### config.mk
export PLATFORM = asap7
export DESIGN_NAME = lp_power_ctrl
export DESIGN_NICKNAME = d
export VERILOG_FILES = /design/src/rtl/lp_power_ctrl.sv
export SDC_FILE = /design/constraint.sdc
export NUM_CORES = 1
export LEC_CHECK = 0
export BUFFER_PORTS_ARGS = -buffer_cell BUFx2_ASAP7_75t_R
export CAP_MARGIN = 20
export CORE_MARGIN = 1.5
export CORE_UTILIZATION = 45
export CORNER = TC
export DETAILED_ROUTE_END_ITERATION = 10
export PLACE_DENSITY = 0.7
export SLEW_MARGIN = 20
export SYNTH_ARGS = -nofsm -noshare
export SYNTH_HDL_FRONTEND = slang
export SYNTH_SLANG_ARGS = --single-unit
### constraint.sdc
# times in ps, capacitances in fF
create_clock -name clk -period 310 [get_ports clk]
set_clock_uncertainty 15 [all_clocks]
set_input_delay 15.5 -clock clk [delete_from_list [all_inputs] [get_ports clk]]
set_output_delay 15.5 -clock clk [all_outputs]
set_load 5 [all_outputs]
### src/rtl/lp_power_ctrl.sv
// Power/clock controller for the low-power calculator: round-robin request
// arbitration plus an ACTIVE/IDLE/SLEEP/DEEP/WAKE sequencer driving gate enables.
module lp_power_ctrl #(
    parameter int NUM_CH       = 4,
    parameter int IDLE_TIMEOUT = 8,
    parameter int DEEP_TIMEOUT = 64,
    parameter int WAKE_CYCLES  = 4,
    parameter int CNT_W        = 8,
    localparam int CH_W        = (NUM_CH > 1) ? $clog2(NUM_CH) : 1
) (
    input  logic              clk,
    input  logic              reset,
    input  logic [NUM_CH-1:0] event_req,
    input  logic              compute_done,
    output logic [NUM_CH-1:0] event_ack,
    output logic [CH_W-1:0]   ch_sel,
    output logic              clk_en,
    output logic              compute_en,
    output logic              pwr_en,
    output logic [2:0]        state_o
);

    typedef enum logic [2:0] {
        S_SLEEP  = 3'd0,
        S_ACTIVE = 3'd1,
        S_IDLE   = 3'd2,
        S_WAKE   = 3'd3,
        S_DEEP   = 3'd4
    } state_t;

    localparam logic [CNT_W-1:0] IDLE_LAST = CNT_W'(IDLE_TIMEOUT - 1);
    localparam logic [CNT_W-1:0] DEEP_LAST = CNT_W'(DEEP_TIMEOUT - 1);
    localparam logic [CNT_W-1:0] WAKE_LAST = CNT_W'(WAKE_CYCLES - 1);

    state_t            state, state_nxt;
    logic [CNT_W-1:0]  cnt;
    logic [CH_W-1:0]   last_grant, grant, idx;
    logic              any_req, found;

    assign any_req = |event_req;
    assign state_o = state;

    // Round-robin search starting one past the previous winner, wrapping.
    always_comb begin
        grant = last_grant;
        found = 1'b0;
        idx   = '0;
        for (int i = 1; i <= NUM_CH; i++) begin
            idx = CH_W'((int'(last_grant) + i) % NUM_CH);
            if (!found && event_req[idx]) begin
                grant = idx;
                found = 1'b1;
            end
        end
    end

    // A request always beats a same-cycle timeout.
    always_comb begin
        state_nxt = state;
        case (state)
            S_SLEEP: begin
                if (any_req)                state_nxt = S_ACTIVE;
                else if (cnt == DEEP_LAST)  state_nxt = S_DEEP;
            end
            S_DEEP: begin
                if (any_req)                state_nxt = S_WAKE;
            end
            S_WAKE: begin
                if (cnt == WAKE_LAST)       state_nxt = any_req ? S_ACTIVE : S_IDLE;
            end
            S_ACTIVE: begin
                if (compute_done)           state_nxt = S_IDLE;
            end
            S_IDLE: begin
                if (any_req)                state_nxt = S_ACTIVE;
                else if (cnt == IDLE_LAST)  state_nxt = S_SLEEP;
            end
            default:                        state_nxt = S_SLEEP;
        endcase
    end

    always_ff @(posedge clk) begin
        if (reset) begin
            state      <= S_SLEEP;
            cnt        <= '0;
            last_grant <= CH_W'(NUM_CH - 1);
            ch_sel     <= '0;
            clk_en     <= 1'b0;
            compute_en <= 1'b0;
            pwr_en     <= 1'b1;
        end else begin
            state <= state_nxt;
            if (state_nxt != state)
                cnt <= '0;
            else if (!(&cnt))
                cnt <= cnt + 1'b1;
            if (state_nxt == S_ACTIVE && state != S_ACTIVE) begin
                ch_sel     <= grant;
                last_grant <= grant;
            end
            // Enables are decoded from the next state so they align with state.
            pwr_en     <= (state_nxt != S_DEEP);
            clk_en     <= (state_nxt == S_ACTIVE) || (state_nxt == S_IDLE);
            compute_en <= (state_nxt == S_ACTIVE);
        end
    end

    always_comb begin
        event_ack = '0;
        if (state == S_ACTIVE && compute_done)
            event_ack[ch_sel] = 1'b1;
    end

endmodule

==> results_dict.tcl <==
set metrics [dict create \
    status "finished clean" \
    dieArea_um2 79.96 \
    die_h_um 8.942 \
    place_congestion 0.4909 \
    area_growth_pct 25.23 \
    powerDensity_nw_per_um2 9354 \
    totalPowerFinal_uw 186.2 \
    clock-sinks 18 \
    row_count 21 \
    m4_length_um 21 \
    reg2reg_depth 6 \
    hold_violations 0 \
    drt-initial-drc-count 44 \
    clkTransAtPathRegs_ps 33 \
    mappedNetlistNets 141 \
    clock_path_buffers 2 \
    cp.required_ps 333 \
    dr_wl_m3_um 158 \
    ys_ff_latch 18 \
    m2_length_um 123 \
    regToRegSetupSlack_ps 9 \
    yosys.area.top_type "DFFHQNx1" \
    finalWirelength_um 317 \
    period_minus_slack_ps 300.9 \
    min_path_cells 4 \
    setup_violations 0 \
    finalNetCount 178 \
    netlist_area_um2 15.89 \
    clk-insertion-delay-late_ps 46 \
    startpoint_type "register" \
    drc 0 \
    worstPathArrival_ps 324 \
    cts_tree "done" \
    drtPass1Iterations 2 \
    h-tree-depth 1 \
    port_buffers 18 \
    vias_per_cell 6.429 \
    grt_pass1_vias 1289 \
    end_kind "register" \
    final_common_cell "BUFx2" \
    grt_setup_unrepaired "false" \
    grt_usage 0.05084 \
    cts_root_buf "BUFx2" \
    fin_crit_sh 0.9705 \
    placedInstanceArea_um2 19.30 \
    grt_pass1_wl_um 528 \
    setup_tns_ps 0 \
    grt_overflow_total 0 \
    slew_headroom 0.7680 \
    netlist_top_cells_area "DFFHQNx1 33%, AND3x1 7.2%, INVx1 5.5%" \
    grt_max_degree 11 \
    diodes 0 \
    fmax_ghz 3.324 \
    cts_inserted_buffers 3 \
    vias 1363 \
    ant_nets 0 \
    synth_cell_types 29 \
    hp-class "in2reg" \
    worstSetupPathType "reg2reg" \
    synthCells 134 \
    die_w_um 8.942 \
    initial_core_util 0.4762 \
    avgSynthCellArea_um2 0.1186 \
    vdd_drop_max_uv 3897 \
    drv_cap 0 \
    drv_slew 0 \
    routedWlPerCell_um 1.495 \
    cellLeakagePower_uw 0.01908 \
    final_cell_mix "23 x BUFx2, 20 x INVx1, 17 x DFFHQNx1" \
    finalInstanceArea_um2 19.90 \
    critPathMaxFanout 4 \
    core_area_um2 33.37 \
    worstMarginPinSlew_ps 74.25 \
    synth_warnings 1 \
    dp_hpwl_um 254.3 \
    layout-drive-gt1-share 0.4353 \
    yosysSeqAreaShare 0.3303 \
    ios 19 \
    synth_top_area_frac 0.3303 \
]
## cells by family after synthesis
group,after synthesis,share of synthesized area
and+or+nand+nor,55,0.3266
AOI/OAI and AO/OA,32,0.2193
buffers and inverters,26,0.09358
DFF,18,0.3303
xor gates and xnor gates,3,0.03028
## routing by layer
layer  share of wire  global-route usage  up-vias
M5             0.041             0.01925        0
M4             0.066             0.01353       22
M1                 -                   -      552
M2              0.39              0.1092      709
M3              0.50              0.1050       80
M7                 0                   0        -
M6                 0                   0        0
## final timing paths
path,from,to
setup reg to reg,cnt[1]$_SDFFE_PP0N_,cnt[2]$_SDFFE_PP0N_
hold / removal,reset,compute_en$_SDFF_PP0_
setup / recovery,cnt[1]$_SDFFE_PP0N_,cnt[2]$_SDFFE_PP0N_
hold reg to reg,state_o[2]$_SDFF_PP0_,state_o[2]$_SDFF_PP0_
## flip-flops by register name (all words and copies together) (netlist names)
name	cells
cnt	8
compute_en	1
clk_en	1
pwr_en	1
ch_sel	2
last_grant	2
state_o	3
## metrics by stage
stage	util	hold WS, ps	setup slack (ps)	instances
floorplan	-	6.230	1.212	134
global placement	0.5784	28.78	7.899	205
detailed placement	0.5784	29.02	4.407	205
CTS	0.5928	3.065	5.544	211
global route	0.5963	6.320	1.867	212
finish	0.5963	3.531	9.142	212
## cells in the mapped netlist
cell type,n
OA211x2,5
BUFx6f,2
DFFHQNx1,18
AO33x2,1
AOI21x1,4
AND3x1,13
OR4x1,5
AO32x1,1
XNOR2x2,2
AND3x2,1
NAND2x1,5
OR4x2,1
OR5x1,1
AO22x1,3
AND4x2,6
OR2x2,1
BUFx4f,1
OR3x1,8
AND2x2,4
NOR2x1,6
OAI21x1,2
OA33x2,1
XOR2x2,1
INVx2,2
OA21x2,6
AO21x1,9
BUFx3,1
INVx1,20
AND4x1,4
## repair_timing
item | CTS | global route
setup buffers | 0 | 1
gates resized for setup | 0 | 2
hold endpoints to repair | 7 | 0
endpoints found under the setup margin | 0 | 5
hold buffers | 2 | 0
## critical path: stages (launching register included)
cell      delay, ps
DFFHQNx1         65
OR4x1            51
OR3x1            37
OR2x2            31
OA21x2           29
XNOR2x2          29
AND4x2           34
## layout make-up
class / count / area [um2]
inverters: 22 / 0.9914
multi-input cells: 90 / 9.229
repair buffers: 36 / 2.858
flip-flops and latches: 18 / 5.263
fillers: 198 / 13.47
well taps: 42 / 1.225
clock buffers: 4 / 0.3353
## power by group
group	internal (uW)	switching (uW)
clock network	15.9	21.9
logic	30.1	34.3
registers	78.1	5.79
Note: power is estimated with default switching activity, not from simulation.
